===== config.mk =====
export PLATFORM = asap7
export DESIGN_NAME = commit_trace_buffer_flat
export DESIGN_NICKNAME = d
export VERILOG_FILES = /design/src/rtl/trace_pkg.sv /design/src/rtl/commit_trace_buffer_if.sv /design/src/rtl/trace_mem.sv /design/src/rtl/commit_trace_buffer.sv /design/src/flat_wrapper.sv
export SDC_FILE = /design/constraint.sdc
export NUM_CORES = 1
export LEC_CHECK = 0
export ABC_AREA = 1
export BUFFER_PORTS_ARGS = -buffer_cell BUFx2_ASAP7_75t_R
export CELL_PAD_IN_SITES_DETAIL_PLACEMENT = 2
export CELL_PAD_IN_SITES_GLOBAL_PLACEMENT = 2
export CORE_UTILIZATION = 45
export CORNER = TC
export DETAILED_ROUTE_END_ITERATION = 12
export PLACE_DENSITY_LB_ADDON = 0.1
export SETUP_SLACK_MARGIN = 5.0
export SYNTH_ARGS = -nofsm -noshare
export SYNTH_HDL_FRONTEND = slang
export SYNTH_SLANG_ARGS = --single-unit

===== constraint.sdc =====
# times in ps, capacitances in fF
create_clock -name clk -period 740 [get_ports clk]
set_clock_uncertainty 20 [all_clocks]
set_input_delay 37 -clock clk [delete_from_list [all_inputs] [get_ports clk]]
set_output_delay 37 -clock clk [all_outputs]
set_load 1 [all_outputs]

===== src/rtl/trace_pkg.sv =====
// Commit trace shared types: FSM states, capture modes
// and the stored trace entry.
package trace_pkg;

  localparam int XLEN = 32;

  typedef enum logic [2:0] {
    IDLE  = 3'd0,
    ARMED = 3'd1,
    POST  = 3'd2,
    DONE  = 3'd3,
    DRAIN = 3'd4
  } trace_state_e;

  typedef enum logic [1:0] {
    MODE_WRAP = 2'd0,
    MODE_FILL = 2'd1,
    MODE_TRIG = 2'd2
  } trace_mode_e;

  typedef struct packed {
    logic [XLEN-1:0] pc;
    logic [XLEN-1:0] inst;
  } trace_entry_t;

  // The reserved encoding behaves as wrap.
  function automatic trace_mode_e decode_mode(
    input logic [1:0] m
  );
    unique case (m)
      2'd1:    return MODE_FILL;
      2'd2:    return MODE_TRIG;
      default: return MODE_WRAP;
    endcase
  endfunction

endpackage


===== src/rtl/commit_trace_buffer_if.sv =====
// Commit stream in, oldest-first readout out.
// master = core/host side, slave = trace buffer.
interface commit_trace_buffer_if
  import trace_pkg::*;
();

  logic            commit_valid;
  logic [XLEN-1:0] commit_pc;
  logic [XLEN-1:0] commit_inst;
  logic            rd_valid;
  logic            rd_ready;
  logic [XLEN-1:0] rd_pc;
  logic [XLEN-1:0] rd_inst;
  logic            rd_last;

  modport master (
    output commit_valid,
    output commit_pc,
    output commit_inst,
    output rd_ready,
    input  rd_valid,
    input  rd_pc,
    input  rd_inst,
    input  rd_last
  );

  modport slave (
    input  commit_valid,
    input  commit_pc,
    input  commit_inst,
    input  rd_ready,
    output rd_valid,
    output rd_pc,
    output rd_inst,
    output rd_last
  );

endinterface


===== src/rtl/trace_mem.sv =====
// Trace storage: one sync write port, one async read port.
// Storage is not reset; validity is tracked by the owner.
module trace_mem
  import trace_pkg::*;
#(
  parameter  int DEPTH = 16,
  localparam int AW    = $clog2(DEPTH)
) (
  input  logic         clk,
  input  logic         we,
  input  logic [AW-1:0] waddr,
  input  trace_entry_t wdata,
  input  logic [AW-1:0] raddr,
  output trace_entry_t rdata
);

  trace_entry_t mem [DEPTH];

  // Capture one entry per write strobe.
  always_ff @(posedge clk) begin
    if (we) mem[waddr] <= wdata;
  end

  assign rdata = mem[raddr];

endmodule


===== src/rtl/commit_trace_buffer.sv =====
// Commit trace capture FSM: wrap / fill / pc-trigger,
// then oldest-first drain over valid/ready.
module commit_trace_buffer
  import trace_pkg::*;
#(
  parameter  int DEPTH  = 16,
  parameter  int POST_W = 8,
  localparam int AW     = $clog2(DEPTH),
  localparam int CW     = AW + 1
) (
  input  logic              clk,
  input  logic              rst,
  input  logic              arm,
  input  logic              stop,
  input  logic [1:0]        mode,
  input  logic [XLEN-1:0]   trig_pc,
  input  logic [POST_W-1:0] post_count,
  commit_trace_buffer_if.slave tif,
  output logic [2:0]        state,
  output logic [CW-1:0]     count,
  output logic              triggered,
  output logic              overflow
);

  trace_state_e      st;
  trace_mode_e       md;
  logic [XLEN-1:0]   trig_q;
  logic [POST_W-1:0] post_q;
  logic [POST_W-1:0] post_cnt;
  logic [AW-1:0]     wr_ptr;
  logic [AW-1:0]     rd_ptr;
  logic [CW-1:0]     cnt;
  logic              trig_hit;
  logic              ovf;

  logic         capturing;
  logic         wr_en;
  logic         full;
  logic         hit;
  trace_entry_t wdata;
  trace_entry_t rdata;

  assign capturing = (st == ARMED) || (st == POST);
  assign wr_en     = capturing && tif.commit_valid;
  assign full      = (cnt == CW'(DEPTH));
  assign hit       = (md == MODE_TRIG) && (st == ARMED)
                  && (tif.commit_pc == trig_q);
  assign wdata     = '{pc: tif.commit_pc,
                       inst: tif.commit_inst};

  trace_mem #(.DEPTH(DEPTH)) u_mem (
    .clk   (clk),
    .we    (wr_en),
    .waddr (wr_ptr),
    .wdata (wdata),
    .raddr (rd_ptr),
    .rdata (rdata)
  );

  // Capture/drain FSM with pointer and counter bookkeeping.
  always_ff @(posedge clk or posedge rst) begin
    if (rst) begin
      st       <= IDLE;
      md       <= MODE_WRAP;
      trig_q   <= '0;
      post_q   <= '0;
      post_cnt <= '0;
      wr_ptr   <= '0;
      rd_ptr   <= '0;
      cnt      <= '0;
      trig_hit <= 1'b0;
      ovf      <= 1'b0;
    end else begin
      unique case (st)
        IDLE: begin
          if (arm) begin
            st       <= ARMED;
            md       <= decode_mode(mode);
            trig_q   <= trig_pc;
            post_q   <= post_count;
            cnt      <= '0;
            wr_ptr   <= '0;
            trig_hit <= 1'b0;
            ovf      <= 1'b0;
          end
        end
        ARMED, POST: begin
          if (tif.commit_valid) begin
            wr_ptr <= wr_ptr + AW'(1);
            if (full) ovf <= 1'b1;
            else      cnt <= cnt + CW'(1);
          end
          if (stop) begin
            st <= DONE;
          end else if (tif.commit_valid) begin
            if (md == MODE_FILL
                && cnt == CW'(DEPTH - 1)) begin
              st <= DONE;
            end else if (st == POST) begin
              post_cnt <= post_cnt - POST_W'(1);
              if (post_cnt == POST_W'(1)) st <= DONE;
            end else if (hit) begin
              trig_hit <= 1'b1;
              if (post_q == '0) begin
                st <= DONE;
              end else begin
                st       <= POST;
                post_cnt <= post_q;
              end
            end
          end
        end
        DONE: begin
          rd_ptr <= wr_ptr - AW'(cnt);
          st     <= (cnt == '0) ? IDLE : DRAIN;
        end
        DRAIN: begin
          if (tif.rd_ready) begin
            rd_ptr <= rd_ptr + AW'(1);
            cnt    <= cnt - CW'(1);
            if (cnt == CW'(1)) st <= IDLE;
          end
        end
        default: st <= IDLE;
      endcase
    end
  end

  assign tif.rd_valid = (st == DRAIN);
  assign tif.rd_last  = (st == DRAIN) && (cnt == CW'(1));
  assign tif.rd_pc    = tif.rd_valid ? rdata.pc   : '0;
  assign tif.rd_inst  = tif.rd_valid ? rdata.inst : '0;

  assign state     = st;
  assign count     = cnt;
  assign triggered = trig_hit;
  assign overflow  = ovf;

endmodule


===== src/flat_wrapper.sv =====
// flat-port wrapper written by rule: the top's interface ports become plain ports
module commit_trace_buffer_flat import trace_pkg::*;
#(
  parameter  int DEPTH  = 16,
  parameter  int POST_W = 8,
  localparam int AW     = $clog2(DEPTH),
  localparam int CW     = AW + 1
)
  (clk, rst, arm, stop, mode, trig_pc, post_count, state, count, triggered, overflow, tif_commit_valid, tif_commit_pc, tif_commit_inst, tif_rd_ready, tif_rd_valid, tif_rd_pc, tif_rd_inst, tif_rd_last);
  commit_trace_buffer_if tif_i ();
  input  logic clk;
  input  logic rst;
  input  logic arm;
  input  logic stop;
  input  logic [1:0] mode;
  input  logic [XLEN-1:0] trig_pc;
  input  logic [POST_W-1:0] post_count;
  output logic [2:0] state;
  output logic [CW-1:0] count;
  output logic triggered;
  output logic overflow;
  input wire logic [$bits(tif_i.commit_valid)-1:0] tif_commit_valid;
  input wire logic [$bits(tif_i.commit_pc)-1:0] tif_commit_pc;
  input wire logic [$bits(tif_i.commit_inst)-1:0] tif_commit_inst;
  input wire logic [$bits(tif_i.rd_ready)-1:0] tif_rd_ready;
  output wire logic [$bits(tif_i.rd_valid)-1:0] tif_rd_valid;
  output wire logic [$bits(tif_i.rd_pc)-1:0] tif_rd_pc;
  output wire logic [$bits(tif_i.rd_inst)-1:0] tif_rd_inst;
  output wire logic [$bits(tif_i.rd_last)-1:0] tif_rd_last;
  assign tif_i.commit_valid = tif_commit_valid;
  assign tif_i.commit_pc = tif_commit_pc;
  assign tif_i.commit_inst = tif_commit_inst;
  assign tif_i.rd_ready = tif_rd_ready;
  assign tif_rd_valid = tif_i.rd_valid;
  assign tif_rd_pc = tif_i.rd_pc;
  assign tif_rd_inst = tif_i.rd_inst;
  assign tif_rd_last = tif_i.rd_last;
  commit_trace_buffer #(.DEPTH(DEPTH), .POST_W(POST_W)) u_core (.clk(clk), .rst(rst), .arm(arm), .stop(stop), .mode(mode), .trig_pc(trig_pc), .post_count(post_count), .tif(tif_i), .state(state), .count(count), .triggered(triggered), .overflow(overflow));
endmodule

==> summary.txt, run 1 <==
Status
  • Outcome: finished with violations
  • Failing checks: max-slew violations

Route
  • M3 WL: 9.81 mm
  • Routed WL: just under 20 mm
  • Iteration-0 DRC Markers: between 1000 and 1500
  • Final ANT Viol Nets: 0
  • Routed vias: 51991
  • WL/cell: between 3 and 4 µm
  • Via/cell ratio: between 8 and 9
  • M4 wire length: about 1.1 mm
  • Drt pass-1 iters: 5
  • Drt drc: 0
  • Routed M2 length: ~8.4 mm

Clocking
  • Root Buffer: BUFx8
  • PostCTS Resize Cnt: 0
  • H-tree levels: 3
  • Clk slew on worst S/H paths: 24 ps
  • Cts bufs inserted: 66
  • Clk buf depth: 3
  • CTS tree: done
  • Clock sink total: 1092
  • Skew-Pair Late Insertion Delay: a little over 100 ps

Setup path
  • CP Capture Type: primary output
  • Critical path startpoint: u_core.rd_ptr[0]$_DFFE_PP0P_
  • Startpoint type of the worst setup path: register
  • Data required time at the worst endpoint: slightly below 700 ps
  • Reg2Reg Depth: 10
  • Worst-path fanout max: 158
  • Most frequent cell on the critical path: AO21x1
  • CP Cell Sequence: BUFx10 > BUFx6f > AO21x1 > AO21x1 > OA21x2 > AO221x1 > AOI21x1 > BUFx2
  • Reg-to-Reg End: u_core.u_mem.mem[0][13]$_DFFE_PP_
  • Worst setup path end: tif_rd_inst[3]
  • CP Class: register to primary output
  • Reg-to-Reg Start: u_core.state[2]$_DFFE_PP0P_
  • Critical path's slowest cell: BUFx6f
  • R2R setup slack: between 150 and 200 ps
  • Worst endpoint data arrival time: 657 ps
  • Crit-path max cell delay: between 80 and 90 ps

Power
  • Pleak: ~0.64 µW
  • Max IR drop VDD: between 4000 and 5000 µV
  • Switch share: 33.5%
  • Clock Power Share: 14.5%
  • Power Internal: approximately 6300 µW
  • Sequential share of power: just over 40%
  • Sw Pwr: ~3200 µW
  • Gate power share: 45.1%
  • Pwr Total: 9450 µW
  • Pwr per Cell Area: around 12000 nW/µm²

Placed design
  • Port Buffers: roughly 190
  • Routability cong.: around 0.54
  • Placed Cells: ~5800
  • Post-DP HPWL: 10.2 mm
  • Placed Area: roughly 720 µm²
  • DP Worst Slack: around 230 ps

Synthesis
  • Synthesis Warnings: 1
  • Netlist cell types: 39
  • Synth top area cells: DFFHQNx1 40%, AO21x1 26%, NOR2x1 13%
  • FF+latch count, synth: between 1000 and 1500
  • Most numerous cell in the Yosys netlist: AO21x1
  • Largest area contributor in the netlist: DFFHQNx1
  • Avg Cell Area, Syn: ~0.13 µm²
  • Async set-reset flop share out of synthesis: between 6 and 7%
  • Area share of the largest cell type after synthesis: between 40% and 50%
  • Post-Syn Instances: about 5600
  • Sequential share of the synthesized area: between 40% and 50%
  • Top post-synthesis cells by count: 2208 x AO21x1, 1102 x NOR2x1, 1024 x DFFHQNx1
  • Most common flop cell mapped by yosys: DFFHQNx1
  • Syn Std Cell Area: roughly 740 µm²

Cells and area
  • Filler Cell Count: 10425
  • Area Overhead vs Synth: 5.58%
  • Non-filler cells, final: roughly 6400
  • Fin nets: just over 6000
  • Final Cell Area: 783 µm²
  • ANT cells: 0
  • Fraction of layout cells with a size suffix above 1: between 20% and 30%

Die
  • Die Wd: roughly 43 µm
  • Die Y: approximately 43 µm
  • Top Ports: 188
  • Die Footprint: 1810 µm²
  • Row cnt: 150
  • Initial core utilization: a little under half
  • Core area: ~1600 µm²

Hold path
  • Hold Path Class: input pin to register

Timing
  • Pins Over Slew Limit: between 50 and 60
  • Shortest period the worst path allows: just over 700 ps
  • Fmax: roughly 1400 MHz
  • Tcrit/Tclk final: 96.4%
  • Final Setup Violations: 0
  • Tightest Pin Transition: roughly 380 ps
  • Final worst slack: between 20 and 30 ps
  • Final Hold Fails: 0
  • Worst relative slew slack: -18.4%
  • Setup TNS: 0 ps
  • RSZ-0062 raised after global routing: false

GRT
  • Grt total ovfl: 0
  • Pin count of the biggest net entering global routing: about 160
  • Vias in the first global route: ~50000
  • First-pass GRT wire length: slightly below 30 mm
  • GR Util All Layers: between 10 and 15%

Run
  • Max_cap viols: 0
==> sequential cells by signal, indices dropped and copies added (netlist names) <==
| register | count |
|---|---|
| u_core.md | 2 |
| u_core.u_mem.mem | 1024 |
| u_core.rd_ptr | 4 |
| u_core.post_q | 8 |
| u_core.count | 5 |
| u_core.wr_ptr | 4 |
| u_core.post_cnt | 8 |
| u_core.trig_q | 32 |
| u_core.triggered | 1 |
| u_core.overflow | 1 |
| u_core.state | 3 |
==> placed cells by master (no fill, tap or decap), drive strengths merged, types with 2 or more instances in the layout <==
| master | instances |
|---|---|
| AND4 | 4 |
| XOR2 | 16 |
| XNOR2 | 25 |
| BUF | 863 |
| NAND3 | 13 |
| OR3 | 13 |
| FA | 2 |
| AO221 | 14 |
| OA21 | 26 |
| NAND2 | 59 |
| DFFASRHQN | 68 |
| AND3 | 15 |
| AOI21 | 71 |
| NOR3 | 7 |
| DFFHQN | 1024 |
| AO21 | 2442 |
| AOI22 | 2 |
| OAI21 | 19 |
| NOR2 | 1116 |
| AND2 | 44 |
| TIEHI | 68 |
| INV | 69 |
==> worst max-delay path: cells and delay by family, from the launching register on <==
| family | cells | cell delay, ps |
|---|---|---|
| DFF | 1 | 85 |
| AOI/OAI and AO/OA | 5 | 144 |
| buffers and inverters | 3 | 172 |
==> repair_timing <==
item / CTS / global route
hold buffers: 483 / 0
hold endpoints to repair: 1116 / 0
setup buffers: 0 / 0
==> stage by stage <==
stage / utilization, % / hold slack (ps)
after detailed placement: 43.8 / 38.1
final: 47.6 / 9.69
after global placement: 43.8 / 37.3
after floorplan: - / 24.9
after global routing: 47.6 / 2.06
after CTS: 47.6 / 0.0405
==> final cells by class <==
cell class	count	area, µm²	area share (%)
Clock buffer	109	26.3	3.36
Clock inverter	7	0.612	0.0783
Inverter	62	3.00	0.384
Multi-Input combinational cell	3894	354	45.2
Sequential cell	1092	324	41.5
Tap cell	376	11.0	1.40
Tie cell	68	2.97	0.380
Timing Repair Buffer	754	60.4	7.72
==> power by group through the flow <==
stage          clock network (µW)  registers, µW  logic [µW]
2_1_floorplan                   0           3800        3740
3_3_place_gp                    0           3870        4040
3_5_place_dp                    0           3880        4080
4_1_cts                      1380           3820        4220
5_1_grt                      1430           3870        4460
6_report                     1370           3820        4260
==> metal layers <==
layer	share of wire [%]	global-route usage [%]	vias to the layer above
M1	-	-	19507
M5	1.4	1.37	0
M7	0	0	-
M6	0	0	0
M4	5.7	1.85	209
M2	43	31.3	30383
M3	50	27.1	1892
==> cells by family after synthesis <==
group                      share of synthesized area (%)
AOI/OAI and AO/OA                                   31.4
DFF                                                 43.8
buffers and inverters                               8.47
and+or+nand+nor                                     15.4
other                                            0.00590
adders and majority gates                         0.0551
xor gates and xnor gates                           0.887
==> worst min-delay path by stage <==
| stage | end | cells after the start | slack [ps] | startpoint |
|---|---|---|---|---|
| global placement | u_core.md[1]$_DFFE_PP0P_ | 1 | 37 | u_core.md[1]$_DFFE_PP0P_ |
| global route | u_core.u_mem.mem[10][29]$_DFFE_PP_ | 5 | 2 | tif_commit_inst[29] |
| detailed placement | u_core.md[1]$_DFFE_PP0P_ | 1 | 38 | u_core.md[1]$_DFFE_PP0P_ |
| CTS | u_core.u_mem.mem[8][54]$_DFFE_PP_ | 5 | 0.04 | tif_commit_pc[22] |
| floorplan | u_core.post_q[7]$_DFFE_PP0P_ | 1 | 25 | post_count[7] |
| finish | u_core.u_mem.mem[10][29]$_DFFE_PP_ | 5 | 10 | tif_commit_inst[29] |
Note: power is estimated with default switching activity, not from simulation.
==> run 2, diff against run 1 <==
Settings changed: CORE_UTILIZATION 45 to 38, PLACE_DENSITY set to 0.83, PLACE_DENSITY_LB_ADDON 0.1 to unset.
Clock period 740 ps to 610 ps, I/O delays scaled along.
==> summary.txt, run 2 (synthesis gave the netlist of run 1 again) <==
Placed design
  • Routability cong.: 0.542 (-0.31%)
  • Port Buffers: 187 (unchanged)
  • Post-DP HPWL: 10.6 mm (+3.8%)
  • Placed Area: 723 µm² (+0.47%)
  • DP Worst Slack: 132 ps (-96.1 ps)

Route
  • Final ANT Viol Nets: 0 (unchanged)
  • Drt drc: 0 (unchanged)
  • Via/cell ratio: 8.11 (-0.76%)
  • WL/cell: 3.06 µm (-1.1%)
  • Drt pass-1 iters: 4 (-1)
  • Routed vias: 52218 (+0.44%)
  • Routed WL: 19.7 mm (+0.15%)
  • Iteration-0 DRC Markers: 1013 (-10%)

Clocking
  • Skew-Pair Late Insertion Delay: 102 ps (-2 ps)
  • Cts bufs inserted: 59 (-11%)
  • Clock sink total: 1092 (unchanged)
  • Clk slew on worst S/H paths: 21 ps (-3 ps)
  • H-tree levels: 2 (-1)
  • CTS tree: done
  • Root Buffer: BUFx16f
  • Clk buf depth: 3 (unchanged)
  • Post-CTS Setup Bufs: 0 (unchanged)

Timing
  • Setup TNS: 0 ps (unchanged)
  • Shortest period the worst path allows: 577 ps
  • Pins Over Slew Limit: 0 (-100%)
  • Final worst slack: 33.4 ps (+7.13 ps)
  • Final Hold Fails: 0 (unchanged)
  • Worst relative slew slack: 12.7% (+31 points)
  • Tcrit/Tclk final: between 90% and 100%
  • Tightest Pin Transition: 279 ps (-99.5 ps)
  • Worst hold margin: 12.0 ps (+2.30 ps)
  • Fmax: roughly 1700 MHz
  • Final Setup Violations: 0 (unchanged)
  • RSZ-0062 raised after global routing: false

Cells and area
  • Max FFs per register: 1024 (unchanged)
  • Area Overhead vs Synth: 7.18%
  • Filler Cell Count: 11321 (+8.6%)
  • ANT cells: 0 (unchanged)
  • Most frequent cells in the layout: 2208 x AO21x1, 1102 x NOR2x1, 1024 x DFFHQNx1
  • FF+latch area: 324 µm² (unchanged)
  • Largest regs: u_core.u_mem.mem: 1024 flops, u_core.trig_q: 32 flops
  • Fin nets: 6099 (+0.78%)
  • Area of the multi-input gates: 354 µm² (unchanged)
  • Fraction of layout cells with a size suffix above 1: 21.4% (+0.59 points)
  • Register name with the most flops: u_core.u_mem.mem
  • Commonest non-fill, non-tap cell in the layout: AO21x1
  • Final Cell Area: 794 µm² (+1.5%)

Hold path
  • Hold Path Class: input pin to register

Die
  • Die Y: 46.2 µm (+8.4%)
  • Row cnt: 163 (+8.7%)
  • Top Ports: 188 (unchanged)
  • Die Wd: 46.2 µm (+8.4%)
  • Core area: 1940 µm² (+18%)
  • Die Footprint: 2130 µm² (+18%)
  • Initial core utilization: 38.2% (-7.0 points)

GRT
  • GR Util All Layers: 10.8% (-1.9 points)
  • Pin count of the biggest net entering global routing: 153 (-3.8%)
  • First-pass GRT wire length: 29.3 mm (+0.30%)
  • Vias in the first global route: 50751 (+1.6%)
  • Grt total ovfl: 0 (unchanged)

Power
  • Pwr Total: 11700 µW (+24%)
  • Pleak: 0.654 µW (+2.9%)
  • Pwr per Cell Area: 14800 nW/µm² (+22%)
  • Max IR drop VDD: 8140 µV (+66%)

Setup path
  • Worst setup path end: tif_rd_pc[27]
  • CP Class: register to primary output
  • CP Capture Type: primary output
  • Critical path startpoint: u_core.rd_ptr[0]$_DFFE_PP0P_
  • Reg-to-Reg End: u_core.u_mem.mem[5][0]$_DFFE_PP_
  • Reg-to-Reg Start: u_core.state[2]$_DFFE_PP0P_
  • Startpoint type of the worst setup path: register
  • Worst-path fanout max: 90 (-43%)
  • Worst endpoint data arrival time: 526 ps (-131 ps)
  • Data required time at the worst endpoint: 560 ps (-124 ps)
  • R2R setup slack: 100 ps (-99 ps)
  • Reg2Reg Depth: 10 (unchanged)

Run
  • Max_cap viols: 0 (unchanged)

Status
  • Outcome: complete, no violations
[run 2: stage by stage]
stage | instances | utilization, %
finish | 6439 | 40.9
global route | 6439 | 40.9
CTS | 6438 | 40.9
detailed placement | 5814 | 37.3
global placement | 5814 | 37.3
floorplan | 5673 | -
[run 2: how the worst min path moves through the flow]
| stage | start | to | slack (ps) | cells after the start |
|---|---|---|---|---|
| 2_1_floorplan | post_count[7] | u_core.post_q[7]$_DFFE_PP0P_ | 18 | 1 |
| 3_3_place_gp | trig_pc[12] | u_core.trig_q[12]$_DFFE_PP0P_ | 35 | 2 |
| 3_5_place_dp | trig_pc[26] | u_core.trig_q[26]$_DFFE_PP0P_ | 35 | 2 |
| 4_1_cts | trig_pc[4] | u_core.trig_q[4]$_DFFE_PP0P_ | 0.03 | 7 |
| 5_1_grt | tif_commit_inst[7] | u_core.u_mem.mem[10][7]$_DFFE_PP_ | 6 | 5 |
| 6_report | tif_commit_inst[12] | u_core.u_mem.mem[15][12]$_DFFE_PP_ | 12 | 5 |
[run 2: area by class of cell]
class | instances | area share [%]
clock inverters | 16 | 0.273
well taps | 408 | 1.50
flip-flops and latches | 1092 | 40.8
clock buffers | 91 | 3.86
repair buffers | 808 | 8.22
tie cells | 68 | 0.374
inverters | 62 | 0.378
multi-input cells | 3894 | 44.6
[run 2: layer usage]
layer	vias up	wire length (µm)	global-route usage [%]
M5	2	253	1.10
M7	-	1	0
M3	2163	9840	23.2
M2	30255	8260	26.5
M1	19599	-	-
M6	2	0	0
M4	197	1340	1.54
[run 2: critical path, cell delays in order, from the launching register on]
cell and delay (ps):
DFFASRHQNx1 95, INVx4 54, BUFx10 54, AO21x1 46, AO21x1 23, AO21x1 23
AO21x1 28, AOI21x1 19, BUFx2 31
[run 2: power breakdown]
part	switching (µW)	internal [µW]	total [µW]
combinational	2360	2820	5180
sequential	717	3920	4640
clock	779	1130	1910
[run 2: repair_timing]
| item | in CTS | in global routing |
|---|---|---|
| hold buffers | 517 | 0 |
| endpoints found under the setup margin | 0 | 0 |
| gates resized for setup | 0 | 0 |
| hold endpoints to repair | 1119 | 0 |
==> run 3, diff against run 2 <==
Settings changed: CTS_BUF_LIST set to BUFx16f_ASAP7_75t_R, SLEW_MARGIN set to 20.
==> summary.txt, run 3 (synthesis gave the netlist of run 1 again) <==
Timing
  • Setup TNS: 0 ps (unchanged)
  • Tightest Pin Transition: 263 ps (-16.8 ps)
  • Worst hold margin: 8.08 ps (-3.91 ps)
  • RSZ-0062 raised after global routing: false
  • Pins Over Slew Limit: 0 (unchanged)
  • Fmax: 1720 MHz (-0.96%)
  • Shortest period the worst path allows: 582 ps (+5.57 ps)
  • Tcrit/Tclk final: 95.4% (+0.91 points)
  • Worst relative slew slack: 17.9% (+5.2 points)
  • Final Hold Fails: 0 (unchanged)
  • Final Setup Violations: 0 (unchanged)

Power
  • Power Internal: 7480 µW (-4.9%)
  • Pleak: 0.637 µW (-2.6%)
  • Pwr Total: 11300 µW (-3.4%)
  • Sequential share of power: 41.0% (+1.4 points)
  • Pwr per Cell Area: 14500 nW/µm² (-2.0%)
  • Max IR drop VDD: 6990 µV (-14%)
  • Sw Pwr: 3850 µW (-0.26%)
  • Gate power share: 45.7% (+1.5 points)
  • Clock Power Share: 13.4% (-2.9 points)
  • Switch share: 34.0% (+1.1 points)

GRT
  • First-pass GRT wire length: 28.9 mm (-1.3%)
  • Global routing's busiest layer: M2
  • M4 Use GR: 1.51% (-0.032 points)
  • Vias in the first global route: 50191 (-1.1%)
  • Grt total ovfl: 0 (unchanged)
  • M2 Usage GRT: 26.4% (-0.18 points)
  • M3 usage: 22.6% (-0.55 points)
  • Pin count of the biggest net entering global routing: 153 (unchanged)
  • GR Util All Layers: 10.7% (-0.16 points)

Cells and area
  • Fin nets: 6048 (-0.84%)
  • Area Overhead vs Synth: 5.63%
  • Final Cell Area: 783 µm² (-1.4%)
  • Most frequent cells in the layout: 2208 x AO21x1, 1102 x NOR2x1, 1024 x DFFHQNx1
  • Fraction of layout cells with a size suffix above 1: 20.6% (-0.80 points)
  • Commonest non-fill, non-tap cell in the layout: AO21x1
  • ANT cells: 0 (unchanged)
  • Largest regs: u_core.u_mem.mem: 1024 flops, u_core.trig_q: 32 flops
  • Max FFs per register: 1024 (unchanged)
  • Register name with the most flops: u_core.u_mem.mem

Die
  • Die Footprint: 2130 µm² (unchanged)
  • Die Y: 46.2 µm (unchanged)
  • Core area: 1940 µm² (unchanged)
  • Top Ports: 188 (unchanged)
  • Initial core utilization: 38.2% (unchanged)
  • Row cnt: 163 (unchanged)
  • Die Wd: 46.2 µm (unchanged)

Placed design
  • Routability cong.: 0.542 (unchanged)
  • Placed Area: 723 µm² (unchanged)
  • Post-DP HPWL: 10.6 mm (unchanged)
  • Port Buffers: 187 (unchanged)

Setup path
  • Startpoint type of the worst setup path: register
  • CP Capture Type: primary output
  • CP Class: register to primary output
  • Reg2Reg Depth: 10 (unchanged)
  • Worst-path fanout max: 106 (+18%)
  • Worst endpoint data arrival time: 532 ps (+6 ps)
  • Data required time at the worst endpoint: 560 ps (about the same)

Route
  • Routed WL: 19.4 mm (-1.3%)
  • WL/cell: 3.04 µm (-0.51%)
  • Drt drc: 0 (unchanged)
  • Routed vias: 51671 (-1.0%)
  • Final ANT Viol Nets: 0 (unchanged)
  • Via/cell ratio: 8.09 (-0.26%)
  • Drt pass-1 iters: 4 (unchanged)
  • Iteration-0 DRC Markers: 1085 (+7.1%)

Clocking
  • Skew-Pair Late Insertion Delay: 96 ps (-6 ps)
  • Clk slew on worst S/H paths: 19 ps (-2 ps)
  • Clk buf depth: 3 (unchanged)
  • CTS tree: done
  • Cts bufs inserted: 59 (unchanged)
  • Clock sink total: 1092 (unchanged)
  • Root Buffer: BUFx16f
  • H-tree levels: 2 (unchanged)

Hold path
  • Hold Path Class: input pin to register
  • Hold path depth: 4 (-1)

Run
  • Max_cap viols: 0 (unchanged)

Status
  • Outcome: complete, no violations
==> run 3: per-layer routing <==
| metal | vias up | wire length, µm |
|---|---|---|
| M7 | - | 0 |
| M6 | 0 | 0 |
| M5 | 2 | 264 |
| M4 | 188 | 1280 |
| M3 | 2058 | 9660 |
| M2 | 29926 | 8230 |
| M1 | 19497 | - |
==> run 3: path summary, 6_finish.rpt <==
check                                                   from                            endpoint  slack (ps)
worst max-delay path            u_core.rd_ptr[1]$_DFFE_PP0P_                       tif_rd_pc[16]          28
worst min-delay path                       tif_commit_pc[10]  u_core.u_mem.mem[13][42]$_DFFE_PP_           8
worst max register to register   u_core.state[2]$_DFFE_PP0P_    u_core.u_mem.mem[5][0]$_DFFE_PP_          92
worst min register to register  u_core.triggered$_DFFE_PP0P_        u_core.triggered$_DFFE_PP0P_          48
max in group asynchronous                                rst      u_core.post_cnt[1]$_DFFE_PP0P_         507
min in group asynchronous                                rst        u_core.trig_q[3]$_DFFE_PP0P_          10
==> run 3: power by group through the flow <==
stage / Sequential [µW] / Clock [µW] / Combinational (µW)
5_1_grt: 4690 / 1590 / 5420
6_report: 4640 / 1510 / 5180
3_3_place_gp: 4690 / 0 / 4890
2_1_floorplan: 4610 / 0 / 4530
3_5_place_dp: 4710 / 0 / 4950
4_1_cts: 4640 / 1530 / 5120
==> run 3: layout make-up <==
class / instances / area (µm²)
tap: 408 / 11.9
fill: 11328 / 1160
sequential: 1092 / 324
timing repair buffer: 757 / 62.8
tie: 68 / 2.97
clock inverter: 44 / 3.69
multi-input combinational: 3894 / 354
clock buffer: 63 / 20.2
inverter: 62 / 3.00
==> run 3: what timing repair did <==
item | CTS | global route
hold endpoints to repair | 1116 | 0
setup buffers | 0 | 0
gates resized for setup | 0 | 0
hold buffers | 462 | 0
==> run 3: critical path: stages (launching register included) <==
cell         delay [ps]
DFFASRHQNx1          81
BUFx6f               50
BUFx6f               66
AO21x1               42
AO21x1               25
AO21x1               22
AO21x1               25
AOI21x1              15
BUFx2                29
==> run 3: stage by stage <==
step / setup WS (ps) / cells / util (%)
final: 27.8 / 6388 / 40.3
after global routing: 5.51 / 6388 / 40.3
after CTS: 38.3 / 6383 / 40.2
after detailed placement: 132 / 5814 / 37.3
after global placement: 140 / 5814 / 37.3
after floorplan: 245 / 5673 / -
